**config.mk**
```make
export PLATFORM = ihp-sg13g2
export DESIGN_NAME = sample_fifo_writer_flat
export DESIGN_NICKNAME = d
export VERILOG_FILES = /design/src/rtl/sfw_pkg.sv /design/src/rtl/sample_fifo_writer_if.sv /design/src/rtl/sat_counter.sv /design/src/rtl/sample_fifo_writer.sv /design/src/flat_wrapper.sv
export SDC_FILE = /design/constraint.sdc
export NUM_CORES = 1
export LEC_CHECK = 0
export ABC_AREA = 1
export BUFFER_PORTS_ARGS = -buffer_cell sg13g2_buf_2
export CORE_UTILIZATION = 51
export DETAILED_ROUTE_END_ITERATION = 6
export HOLD_SLACK_MARGIN = 0.12
export PLACE_DENSITY_LB_ADDON = 0.05
export SLEW_MARGIN = 10
export SYNTH_ARGS = -nofsm -noshare
export SYNTH_HDL_FRONTEND = slang
export SYNTH_SLANG_ARGS = --single-unit
export TNS_END_PERCENT = 20
```
**constraint.sdc**
```tcl
create_clock -name wr_clk -period 2.2 [get_ports wr_clk]
set_input_delay 0.11 -clock wr_clk [delete_from_list [all_inputs] [get_ports wr_clk]]
set_output_delay 0.11 -clock wr_clk [all_outputs]
set_load 0.1 [all_outputs]
```
**src/rtl/sfw_pkg.sv**
```systemverilog
// Shared types and constants for the sample FIFO writer.
// Holds the framing FSM state type, the default sync word and header field widths.
package sfw_pkg;

  typedef enum logic [1:0] {
    ST_IDLE = 2'd0,
    ST_HDR  = 2'd1,
    ST_SEQ  = 2'd2,
    ST_DATA = 2'd3
  } sfw_state_e;

  localparam logic [31:0] SFW_SYNC_WORD = 32'h5344_5246;
  localparam int          SFW_SEQ_W     = 16;
  localparam int          SFW_LEN_W     = 16;

  // Second header word: frame sequence number in the upper half, frame length below.
  function automatic logic [31:0] sfw_seq_word(input logic [SFW_SEQ_W-1:0] seq,
                                               input logic [SFW_LEN_W-1:0] len);
    return {seq, len};
  endfunction

endpackage

```
**src/rtl/sample_fifo_writer_if.sv**
```systemverilog
// Sample input and FIFO write port of the sample FIFO writer.
// Handshake: a sample moves when s_valid and s_ready are both 1 on a wr_clk edge;
// the source holds s_i/s_q stable while s_valid=1 and s_ready=0. The FIFO takes
// fifo_din on every edge where fifo_wr_en=1; fifo_wr_en is never 1 with fifo_full=1.
interface sample_fifo_writer_if;

  logic        s_valid;
  logic [15:0] s_i;
  logic [15:0] s_q;
  logic        s_ready;
  logic [31:0] fifo_din;
  logic        fifo_wr_en;
  logic        fifo_full;

  // Writer side.
  modport master (
    input  s_valid, s_i, s_q, fifo_full,
    output s_ready, fifo_din, fifo_wr_en
  );

  // Sample source / FIFO side.
  modport slave (
    output s_valid, s_i, s_q, fifo_full,
    input  s_ready, fifo_din, fifo_wr_en
  );

endinterface

```
**src/rtl/sat_counter.sv**
```systemverilog
// 16-bit saturating event counter with asynchronous active-low clear.
module sat_counter (
  input  logic        clk,
  input  logic        rst_n,
  input  logic        inc,
  output logic [15:0] count
);

  // Count up on inc, sticking at all-ones.
  always_ff @(posedge clk or negedge rst_n) begin
    if (!rst_n) begin
      count <= '0;
    end else if (inc && (count != 16'hFFFF)) begin
      count <= count + 16'd1;
    end
  end

endmodule

```
**src/rtl/sample_fifo_writer.sv**
```systemverilog
// Frames I/Q samples into an async FIFO: SYNC_WORD, {seq, len}, then FRAME_LEN
// samples packed {s_i, s_q}. Build option SFW_DROP_EN: when defined, samples are
// always accepted in DATA and dropped (counted, overflow flagged) while the FIFO
// is full; when undefined, a full FIFO backpressures the source instead.
module sample_fifo_writer
  import sfw_pkg::*;
#(
  parameter int          FRAME_LEN = 256,
  parameter logic [31:0] SYNC_WORD = SFW_SYNC_WORD
) (
  input  logic                   wr_clk,
  input  logic                   wr_rst_n,
  sample_fifo_writer_if.master   bus,
  input  logic                   enable,
  input  logic                   clr_ovf,
  output logic                   busy,
  output logic                   frame_done,
  output logic [15:0]            frame_cnt,
  output logic [15:0]            drop_cnt,
  output logic                   overflow,
  output sfw_state_e             dbg_state
);

  localparam logic [SFW_LEN_W-1:0] LEN_FIELD = SFW_LEN_W'(FRAME_LEN);
  localparam logic [15:0]          LAST_IDX  = 16'(FRAME_LEN - 1);

  sfw_state_e  state, state_nxt;
  logic [15:0] smp_cnt;
  logic        data_wr;

  assign busy      = (state != ST_IDLE);
  assign dbg_state = state;

  // State register; reset abandons any partial frame.
  always_ff @(posedge wr_clk or negedge wr_rst_n) begin
    if (!wr_rst_n) state <= ST_IDLE;
    else           state <= state_nxt;
  end

  // Next state and zero-latency FIFO write / sample ready outputs.
  always_comb begin
    state_nxt       = state;
    bus.s_ready     = 1'b0;
    bus.fifo_wr_en  = 1'b0;
    bus.fifo_din    = '0;
    data_wr         = 1'b0;
    frame_done      = 1'b0;
    case (state)
      ST_IDLE: begin
        if (enable) state_nxt = ST_HDR;
      end
      ST_HDR: begin
        bus.fifo_din = SYNC_WORD;
        if (!bus.fifo_full) begin
          bus.fifo_wr_en = 1'b1;
          state_nxt      = ST_SEQ;
        end
      end
      ST_SEQ: begin
        bus.fifo_din = sfw_seq_word(frame_cnt, LEN_FIELD);
        if (!bus.fifo_full) begin
          bus.fifo_wr_en = 1'b1;
          state_nxt      = ST_DATA;
        end
      end
      ST_DATA: begin
        bus.fifo_din = {bus.s_i, bus.s_q};
`ifdef SFW_DROP_EN
        bus.s_ready  = 1'b1;
`else
        bus.s_ready  = !bus.fifo_full;
`endif
        data_wr        = bus.s_valid && bus.s_ready && !bus.fifo_full;
        bus.fifo_wr_en = data_wr;
        if (data_wr && (smp_cnt == LAST_IDX)) begin
          frame_done = 1'b1;
          state_nxt  = enable ? ST_HDR : ST_IDLE;
        end
      end
      default: state_nxt = ST_IDLE;
    endcase
  end

  // Sample position within the frame and completed-frame count.
  always_ff @(posedge wr_clk or negedge wr_rst_n) begin
    if (!wr_rst_n) begin
      smp_cnt   <= '0;
      frame_cnt <= '0;
    end else begin
      if (data_wr) smp_cnt <= (smp_cnt == LAST_IDX) ? 16'd0 : smp_cnt + 16'd1;
      if (frame_done) frame_cnt <= frame_cnt + 16'd1;
    end
  end

`ifdef SFW_DROP_EN
  logic drop_evt;
  assign drop_evt = (state == ST_DATA) && bus.s_valid && bus.fifo_full;

  sat_counter u_drop_cnt (
    .clk   (wr_clk),
    .rst_n (wr_rst_n),
    .inc   (drop_evt),
    .count (drop_cnt)
  );

  // Sticky overflow; a new drop wins over a coincident clear.
  always_ff @(posedge wr_clk or negedge wr_rst_n) begin
    if (!wr_rst_n)     overflow <= 1'b0;
    else if (drop_evt) overflow <= 1'b1;
    else if (clr_ovf)  overflow <= 1'b0;
  end
`else
  logic unused_clr_ovf;
  assign unused_clr_ovf = clr_ovf;
  assign drop_cnt       = '0;
  assign overflow       = 1'b0;
`endif

endmodule

```
**src/flat_wrapper.sv**
```systemverilog
// flat-port wrapper written by rule: the top's interface ports become plain ports
module sample_fifo_writer_flat import sfw_pkg::*;
#(
  parameter int          FRAME_LEN = 256,
  parameter logic [31:0] SYNC_WORD = SFW_SYNC_WORD
)
  (wr_clk, wr_rst_n, enable, clr_ovf, busy, frame_done, frame_cnt, drop_cnt, overflow, dbg_state, bus_s_valid, bus_s_i, bus_s_q, bus_fifo_full, bus_s_ready, bus_fifo_din, bus_fifo_wr_en);
  sample_fifo_writer_if bus_i ();
  input  logic wr_clk;
  input  logic wr_rst_n;
  input  logic enable;
  input  logic clr_ovf;
  output logic busy;
  output logic frame_done;
  output logic [15:0] frame_cnt;
  output logic [15:0] drop_cnt;
  output logic overflow;
  output sfw_state_e dbg_state;
  input wire logic [$bits(bus_i.s_valid)-1:0] bus_s_valid;
  input wire logic [$bits(bus_i.s_i)-1:0] bus_s_i;
  input wire logic [$bits(bus_i.s_q)-1:0] bus_s_q;
  input wire logic [$bits(bus_i.fifo_full)-1:0] bus_fifo_full;
  output wire logic [$bits(bus_i.s_ready)-1:0] bus_s_ready;
  output wire logic [$bits(bus_i.fifo_din)-1:0] bus_fifo_din;
  output wire logic [$bits(bus_i.fifo_wr_en)-1:0] bus_fifo_wr_en;
  assign bus_i.s_valid = bus_s_valid;
  assign bus_i.s_i = bus_s_i;
  assign bus_i.s_q = bus_s_q;
  assign bus_i.fifo_full = bus_fifo_full;
  assign bus_s_ready = bus_i.s_ready;
  assign bus_fifo_din = bus_i.fifo_din;
  assign bus_fifo_wr_en = bus_i.fifo_wr_en;
  sample_fifo_writer #(.FRAME_LEN(FRAME_LEN), .SYNC_WORD(SYNC_WORD)) u_core (.wr_clk(wr_clk), .wr_rst_n(wr_rst_n), .bus(bus_i), .enable(enable), .clr_ovf(clr_ovf), .busy(busy), .frame_done(frame_done), .frame_cnt(frame_cnt), .drop_cnt(drop_cnt), .overflow(overflow), .dbg_state(dbg_state));
endmodule
```
==> metrics.yaml, run 1 <==
status: "finished, final reports clean"
route.metal3.wl_um: 3180
track_usage_pct: 8.06
port_buffers: 90
synth_area_sq_um: 3530
htree_num_levels: 3
power.density_nw_per_um2: 628
slew_violations: 0
wl_per_cell_um: 22.0
synth_xor_area_share_pct: 10.7
nFillCells: 337
synth-compound-area-share_pct: 10.3
critPathKind: "reg2reg"
worstSetupStartpointType: "register"
drv_cap: 0
grt_pass1_wl_um: 12200
synth_comb_area_leader: "simple AND/OR/NAND/NOR gates"
grt_overflow_total: 0
synth_cell_types: 24
arrival_ns: 1.96
multi_input_area_sq_um: 1480
nNetsFinal: 392
syn_to_final_growth_pct: 30.2
grt.metal2_usage_pct: 21.6
yosys_warnings: 1
start_util_pct: 53.8
r2r_start: "u_core.dbg_state[0]$_DFFE_PN0P_"
cts_sinks: 34
synth-seq-area-share_pct: 47.2
grtUsagemetal3_pct: 11.9
relSlewSlack_pct: 89.8
fin_crit_sh_pct: 84.5
p_seq_share_pct: 31.5
gp_congestion: 0.486
path_clk_slew_ns: 0.04
fin_crit_ns: 1.86
drt_iter0_markers: 63
grt-busiest-layer: "Metal2"
worst_pin_slew_ns: 0.256
end_kind: "register"
ant_nets: 0
tns_ns: 0
cellLeakagePower_nw: 147
ys_ff_latch: 34
crit_start: "u_core.dbg_state[0]$_DFFE_PN0P_"
clk_latency_ns: 0.23
synthSimpleGateAreaFrac_pct: 20.8
ioPinCount: 109
setup_viol: 0
max_freq_mhz: 538
hold_violations: 0
ir_drop_mv: 8.80
register_area_sq_um: 1670
final_cells: 358
grt_max_degree: 9
wirelength_um: 7890
antenna_found_initial: 0
wl_metal2_um: 4670
clock_skew_ns: 0.00541
wl_metal4_um: 42
crit_required_ns: 2.30
cts_tree: "done"
antenna_cells: 0
p_int_mw: 1.31
clkPwrFrac_pct: 10.8
power_switching_mw: 1.57
numCtsBuffers: 9
coreArea_sq_um: 6550
cts_buffer_depth: 2
critPathMaxFanout: 8
dieWidth_um: 118
min_path_type: "in2reg"
grt_pass1_vias: 1840
drc_errors: 0
dieArea_sq_um: 14000
placed_cells: 341
routed-via-count: 1754
post_drt_via_cell_ratio: 4.90
combPwrFrac_pct: 57.7
dr.pass1.iters: 4
drive_above_1_share_pct: 32.7
hp-start: "bus_fifo_full"
grt_use_metal4_pct: 0
ctsRootBufferMaster: "buf_4"
drv_fanout: 0
die_y_um: 118
dpl.hpwl_um: 6480
synth_mux_area_share_pct: 0
switching_share_pct: 54.5
nWellTaps: 0
grt_setup_unrepaired: "false"
cts_setup_buffers: 0
rows: 21
syn_avg_cell_area_sq_um: 14.4
syn_inst: 244
[critical path, stage by stage, from the launching register on]
cell	delay [ns]
dfrbpq_1	0.29
nand2_2	0.18
inv_2	0.12
nand2_1	0.14
inv_1	0.07
nand4_1	0.19
nor2b_1	0.13
nand2_1	0.11
nor2b_1	0.12
nand2_1	0.15
nor2_1	0.11
xor2_1	0.12
[area by class of cell]
cell class / instances / share of cell area (%)
clock buffers: 9 / 2.85
clock inverters: 6 / 0.711
inverters: 38 / 4.74
multi-input cells: 149 / 32.2
flip-flops and latches: 34 / 36.3
tie cells: 17 / 2.69
repair buffers: 105 / 20.6
[power by group through the flow]
stage               clock network [mW]  logic, mW  registers [mW]
floorplan                            0       1.29           0.962
global placement                     0       1.65           0.917
detailed placement                   0       1.66           0.917
CTS                              0.319       1.66           0.909
global route                     0.345       1.73           0.914
finish                           0.311       1.66           0.908
[layer usage]
| metal | vias up | part of all wire (%) |
|---|---|---|
| Metal5 | - | 0 |
| Metal2 | 771 | 59 |
| Metal3 | 8 | 40 |
| Metal1 | 975 | - |
| Metal4 | 0 | 0.53 |
[synthesized netlist by cell type]
cell type | number | share of area [%]
a21oi_1 | 12 | 3.1
a22oi_1 | 1 | 0.31
and2_1 | 1 | 0.26
and3_1 | 1 | 0.36
buf_1 | 22 | 4.5
dfrbpq_1 | 34 | 47
inv_1 | 35 | 5.4
inv_2 | 2 | 0.41
inv_4 | 1 | 0.31
nand2_1 | 30 | 6.2
nand2_2 | 6 | 1.9
nand3_1 | 6 | 1.5
nand3b_1 | 1 | 0.36
nand4_1 | 2 | 0.62
nor2_1 | 10 | 2.1
nor2_2 | 4 | 1.2
nor2b_1 | 16 | 4.1
nor2b_2 | 1 | 0.36
nor3_1 | 2 | 0.51
nor3_2 | 3 | 1.4
o21ai_1 | 27 | 6.9
tielo | 1 | 0.21
xnor2_1 | 20 | 8.2
xor2_1 | 6 | 2.5
[repair_timing]
item	CTS	global route
hold endpoints to repair	4	0
hold buffers	2	0
setup endpoints to repair	0	1
resized for setup	0	1
[cell usage in the layout (no fill, tap or decap), types with 12 or more instances in the layout]
cell type  Yosys  layout
inv_1         35      40
o21ai_1       27      27
nand2_1       30      30
nor2b_1       16      16
buf_2          0      90
buf_1         22      13
xnor2_1       20      20
a21oi_1       12      12
dfrbpq_1      34      34
tielo          1      17
[state kept, by name, indices dropped and copies added, names as in the netlist]
signal and cells:
u_core.dbg_state 2, u_core.frame_cnt 16, u_core.smp_cnt 16
[stage by stage]
step / setup WS, ns / cell area (sq um) / total power [mW] / hold slack [ns] / utilization (%)
finish: 0.340 / 4590 / 2.88 / 0.171 / 70.0
global route: 0.0831 / 4590 / 2.99 / 0.166 / 70.0
CTS: 0.262 / 4590 / 2.89 / 0.162 / 70.0
detailed placement: 0.281 / 4390 / 2.58 / 0.286 / 67.0
global placement: 0.397 / 4390 / 2.57 / 0.277 / 67.0
floorplan: 0.0242 / 3640 / 2.25 / 0.207 / -
[logic make-up (layout without fill, tap and decap cells)]
kind of cell    after synthesis  count (layout)
flops                        34              34
xor+xnor                     26              26
simple gates                 83              83
other cells                   1              17
compound gates               40              40
buf+inv                      60             158
[worst paths after layout]
check                                                  endpoint  slack [ns]  cells past startpoint
worst max-delay path             u_core.smp_cnt[15]$_DFFE_PN0P_        0.34                     11
worst min-delay path              u_core.smp_cnt[0]$_DFFE_PN0P_        0.17                      4
worst max register to register   u_core.smp_cnt[15]$_DFFE_PN0P_        0.34                     11
worst min register to register   u_core.smp_cnt[10]$_DFFE_PN0P_        0.29                      1
max in group asynchronous       u_core.frame_cnt[2]$_DFFE_PN0P_        1.18                      4
min in group asynchronous        u_core.smp_cnt[14]$_DFFE_PN0P_        0.45                      2
(Power assumes the default switching activity.)
==> run 2, diff against run 1 <==
CORE_UTILIZATION = 48   (was 51)
clock period = 1.75 ns   (was 2.2 ns; I/O delays follow)
==> run 2 against run 1 <==
Compared with the run above:
- die area increased by 4.4%
- via count increased by 0.29%
- routed wire length decreased by 0.85%
- cell area increased by 0.95%
- highest routed layer is now Metal5
==> metrics.yaml, run 2 (synthesized netlist as in run 1, its figures left out) <==
status: "finished, final reports clean"
drv_fanout: 0
rr_worst_depth: 11
wirelength_um: 7830
cts_sinks: 34
worst_pin_slew_ns: 0.229
max_freq_mhz: 646
grt_overflow_total: 0
regToRegEndpoint: "u_core.smp_cnt[15]$_DFFE_PN0P_"
min_path_type: "in2reg"
dr.pass1.iters: 4
dpl.hpwl_um: 6480
cts_tree: "done"
worstSetupPathDepth: 11
track_usage_pct: 7.58
ir_drop_mv: 11.8
setup_ws_ns: 0.203
critPathKind: "reg2reg"
nNetsFinal: 395
drv_cap: 0
coreArea_sq_um: 7110
antenna_cells: 0
dieArea_sq_um: 14600
antenna_found_initial: 0
start_util_pct: 49.6
nWellTaps: 0
fin_crit_sh_pct: 88.4
relSlewSlack_pct: 90.9
setup_viol: 0
hold_ws_ns: 0.150
most-common-layout-cells: "buf_2, inv_1, dfrbpq_1, nand2_1, o21ai_1"
crit_required_ns: 1.86
crit_start: "u_core.dbg_state[1]$_DFFE_PN0P_"
ctsRootBufferMaster: "buf_4"
numCtsBuffers: 9
port_buffers: 90
rows: 22
path_buf_inv: 2
layout_commonest_cell: "buf_2"
dieWidth_um: 121
path_cells: "nand2_2 > inv_1 > nand2_1 > inv_1 > nand4_1 > nor2b_1 > nand2_1 > nor2b_1 > nand2_2 > nor2_1 > xor2_1"
power.density_nw_per_um2: 785
die_y_um: 121
syn_to_final_growth_pct: 31.4
grt_pass1_wl_um: 12000
htree_num_levels: 3
drive_above_1_share_pct: 34.9
ant_nets: 0
drt_iter0_markers: 76
place_ws_ns: 0.148
cellLeakagePower_nw: 179
fin_crit_ns: 1.55
crit_family: "simple AND/OR/NAND/NOR gates"
grt_pass1_vias: 1834
ioPinCount: 109
path_clk_slew_ns: 0.04
final_cell_area_sq_um: 4630
worstSetupStartpointType: "register"
grt_setup_unrepaired: "false"
hold_violations: 0
drc_errors: 0
dpl_cell_area_sq_um: 4430
gp_congestion: 0.495
cts_buffer_depth: 2
clk_latency_ns: 0.23
r2r_slack_ns: 0.20
critPathMaxStageDelay_ns: 0.22
arrival_ns: 1.65
clock_skew_ns: 0.00552
grt_max_degree: 9
end_kind: "register"
critPathMaxFanout: 7
post_drt_via_cell_ratio: 4.87
wl_per_cell_um: 21.7
endpoint: "u_core.smp_cnt[15]$_DFFE_PN0P_"
routed-via-count: 1759
critPathSlowestCell: "dfrbpq_2"
slew_violations: 0
r2r_start: "u_core.dbg_state[1]$_DFFE_PN0P_"
-- run 2: cell type report --
class	instances	area [sq um]
Inverter	38	216
Timing Repair Buffer	108	967
Multi-Input combinational cell	149	1490
Sequential cell	34	1680
Fill cell	387	2470
Tie cell	17	123
Clock inverter	6	32.7
Clock buffer	9	131
-- run 2: timing repair --
item / CTS / global route
hold buffers: 2 / 0
endpoints found under the hold margin: 7 / 0
endpoints found under the setup margin: 0 / 2
resized for setup: 0 / 1
setup buffers: 0 / 1
-- run 2: power by group --
group          switching [mW]  total [mW]  internal (mW)
Sequential             0.0429        1.14           1.10
Clock                   0.191       0.390          0.198
Combinational            1.74        2.10          0.360
-- run 2: how the worst min path moves through the flow --
stage,startpoint,end,slack (ns),cells after the start
detailed placement,u_core.smp_cnt[15]$_DFFE_PN0P_,u_core.smp_cnt[15]$_DFFE_PN0P_,0.28,1
CTS,bus_fifo_full,u_core.smp_cnt[0]$_DFFE_PN0P_,0.15,4
global route,bus_fifo_full,u_core.smp_cnt[0]$_DFFE_PN0P_,0.16,4
global placement,u_core.smp_cnt[10]$_DFFE_PN0P_,u_core.smp_cnt[10]$_DFFE_PN0P_,0.28,1
floorplan,wr_rst_n,u_core.frame_cnt[0]$_DFFE_PN0P_,0.18,0
finish,bus_fifo_full,u_core.smp_cnt[0]$_DFFE_PN0P_,0.15,4
-- run 2: tightest hold or removal path, stage by stage --
cell and delay (ns):
buf_2 0.07, nor2b_2 0.04, nand2_1 0.08, xnor2_1 0.07
-- run 2: layer usage --
metal / vias up / part of all wire [%] / global-route usage (%) / wire length, um
Metal5: - / 0.026 / 0 / 2
Metal2: 759 / 58 / 20.3 / 4510
Metal1: 980 / - / - / -
Metal3: 18 / 41 / 11.1 / 3200
Metal4: 2 / 1.5 / 0 / 114
-- run 2: per-stage QoR --
stage	utilization (%)	cells	setup TNS [ns]	total power, mW
floorplan	-	260	-1.74	2.84
CTS	65.1	360	0	3.66
finish	65.2	361	0	3.64
global placement	62.3	343	0	3.24
global route	65.2	361	0	3.78
detailed placement	62.3	343	0	3.26
==> run 3, diff against run 2 <==
ABC_AREA = unset   (was 1)
CORE_UTILIZATION = 49   (was 48)
==> run 3 against run 2 <==
Compared with the run above:
- clock skew is 0.0010 ns higher
- core utilization decreased by 1.1 points
- combinational power fell by 77%
- highest routed layer is now Metal4
==> metrics.yaml, run 3 <==
status: "finished, final reports clean"
grt_pass1_wl_um: 13400
ys.flop_type: "dfrbpq_1"
syn_inst: 250
final_cells: 362
critPathSlowestCell: "dlygate4sd3_1"
wl_metal4_um: 39
path_cells: "dlygate4sd3_1 > buf_2 > nand3b_1 > or2_1 > nor2_1 > a21oi_1 > dlygate4sd3_1"
ctsRootBufferMaster: "buf_4"
wirelength_um: 8560
cts_buffer_depth: 2
synth_top_area_share_pct: 42.6
drive_above_1_share_pct: 29.8
ant_nets: 0
yosys.area.top_type: "dfrbpq_1"
cellLeakagePower_nw: 200
tns_ns: 0
fin_crit_sh_pct: 94.2
worstSetupPathDepth: 7
r2r_start: "u_core.dbg_state[0]$_DFFE_PN0P_"
arrival_ns: 1.75
nFillCells: 408
setup_ws_ns: 0.101
drv_cap: 0
yosys_warnings: 1
relSlewSlack_pct: 84.9
grt_setup_unrepaired: "false"
layout_commonest_cell: "buf_2"
synth_area_leaders: "dfrbpq_1, and2_1, xnor2_1"
syn_to_final_growth_pct: 26.6
nNetsFinal: 396
hp-start: "u_core.frame_cnt[15]$_DFFE_PN0P_"
worst_hold_path.num_cells: 1
utilization_pct: 64.2
placed_cells: 341
cts_tree: "done"
synth_area_sq_um: 3910
route.metal3.wl_um: 4370
antenna_cells: 0
grt_overflow_total: 0
slew_violations: 0
final_cell_area_sq_um: 4950
dr.pass1.iters: 4
critPathKind: "in2reg"
top_layer_used: "Metal4"
coreArea_sq_um: 7720
start_util_pct: 50.7
die_y_um: 124
synth_cell_types: 26
place_ws_ns: 0.315
grt_max_degree: 9
cts_sinks: 34
fin_crit_ns: 1.65
syn_avg_cell_area_sq_um: 15.6
ioPinCount: 109
htree_num_levels: 3
wl_metal2_um: 4150
ys_ff_latch: 34
holdPathEnd: "u_core.frame_cnt[15]$_DFFE_PN0P_"
drv_fanout: 0
dpl.hpwl_um: 6950
gp_congestion: 0.536
crit_required_ns: 1.85
min_path_type: "reg2reg"
synth_common_cells: "dfrbpq_1, and2_1, buf_1, xnor2_1"
port_buffers: 90
wl_per_cell_um: 23.6
post-synth-top-count-cell: "dfrbpq_1"
drt_iter0_markers: 57
nWellTaps: 0
setup_viol: 0
antenna_found_initial: 0
track_usage_pct: 7.68
hold_violations: 0
critPathMaxFanout: 7
register_area_sq_um: 1670
rr_worst_depth: 5
crit_start: "bus_fifo_full"
numCtsBuffers: 9
max_freq_mhz: 606
dpl_cell_area_sq_um: 4700
routed-via-count: 1917
regToRegEndpoint: "u_core.dbg_state[0]$_DFFE_PN0P_"
most-common-layout-cells: "buf_2, dfrbpq_1, and2_1, inv_1"
critPathMaxStageDelay_ns: 0.39
path_clk_slew_ns: 0.04
worstSetupStartpointType: "input port"
cp_common_cell: "dlygate4sd3_1"
clk_latency_ns: 0.22
end_kind: "register"
r2r_slack_ns: 0.16
path_buf_inv: 3
multi_input_area_sq_um: 1900
crit_family: "buffers and inverters"
dieArea_sq_um: 15500
power.density_nw_per_um2: 411
dieWidth_um: 124
post_drt_via_cell_ratio: 5.30
worst_pin_slew_ns: 0.378
grt_pass1_vias: 2005
synth-seq-area-share_pct: 42.6
clock_skew_ns: 0.00652
drc_errors: 0
rows: 23
ir_drop_mv: 3.20
run 3: repair_timing:
action | 4_1_cts | 5_1_grt
setup endpoints to repair | 0 | 6
hold buffers | 5 | 0
endpoints found under the hold margin | 9 | 0
setup buffers | 0 | 1
resized for setup | 0 | 1
run 3: worst max-delay path by stage:
stage / to / slack (ns)
floorplan: frame_done / -0.06
global placement: u_core.frame_cnt[8]$_DFFE_PN0P_ / 0.34
detailed placement: u_core.frame_cnt[7]$_DFFE_PN0P_ / 0.32
CTS: u_core.dbg_state[0]$_DFFE_PN0P_ / 0.06
global route: u_core.dbg_state[0]$_DFFE_PN0P_ / 0.03
finish: u_core.dbg_state[0]$_DFFE_PN0P_ / 0.10
run 3: where the power goes:
group	total [mW]	switching, mW	internal, mW
combinational	0.491	0.366	0.125
sequential	1.15	0.0391	1.11
clock	0.393	0.194	0.199
run 3: routing by layer:
metal | vias to the layer above | global-route usage [%]
Metal1 | 1047 | -
Metal2 | 858 | 17.5
Metal3 | 12 | 13.7
Metal4 | 0 | 0
Metal5 | - | 0
run 3: per-stage QoR:
stage | hold slack [ns] | total power [mW]
after detailed placement | 0.263 | 1.65
after global routing | 0.316 | 2.11
after CTS | 0.299 | 2.04
after floorplan | 0.185 | 1.55
final | 0.292 | 2.03
after global placement | 0.264 | 1.64
run 3: kinds of logic (layout without fill, tap and decap cells):
| logic type | Yosys count | count (layout) | share of synthesized area, % |
|---|---|---|---|
| xor+xnor | 31 | 31 | 11.5 |
| buf+inv | 45 | 141 | 9.14 |
| compound gates | 19 | 19 | 4.55 |
| other cells | 1 | 17 | 0.186 |
| flops | 34 | 34 | 42.6 |
| mux | 7 | 7 | 3.25 |
| simple gates | 113 | 113 | 28.8 |
run 3: cell type report:
class | count | area share (%)
Clock inverter | 6 | 0.659
Multi-Input combinational cell | 170 | 38.4
Sequential cell | 34 | 33.6
Inverter | 13 | 1.43
Timing Repair Buffer | 113 | 20.8
Clock buffer | 9 | 2.64
Tie cell | 17 | 2.49
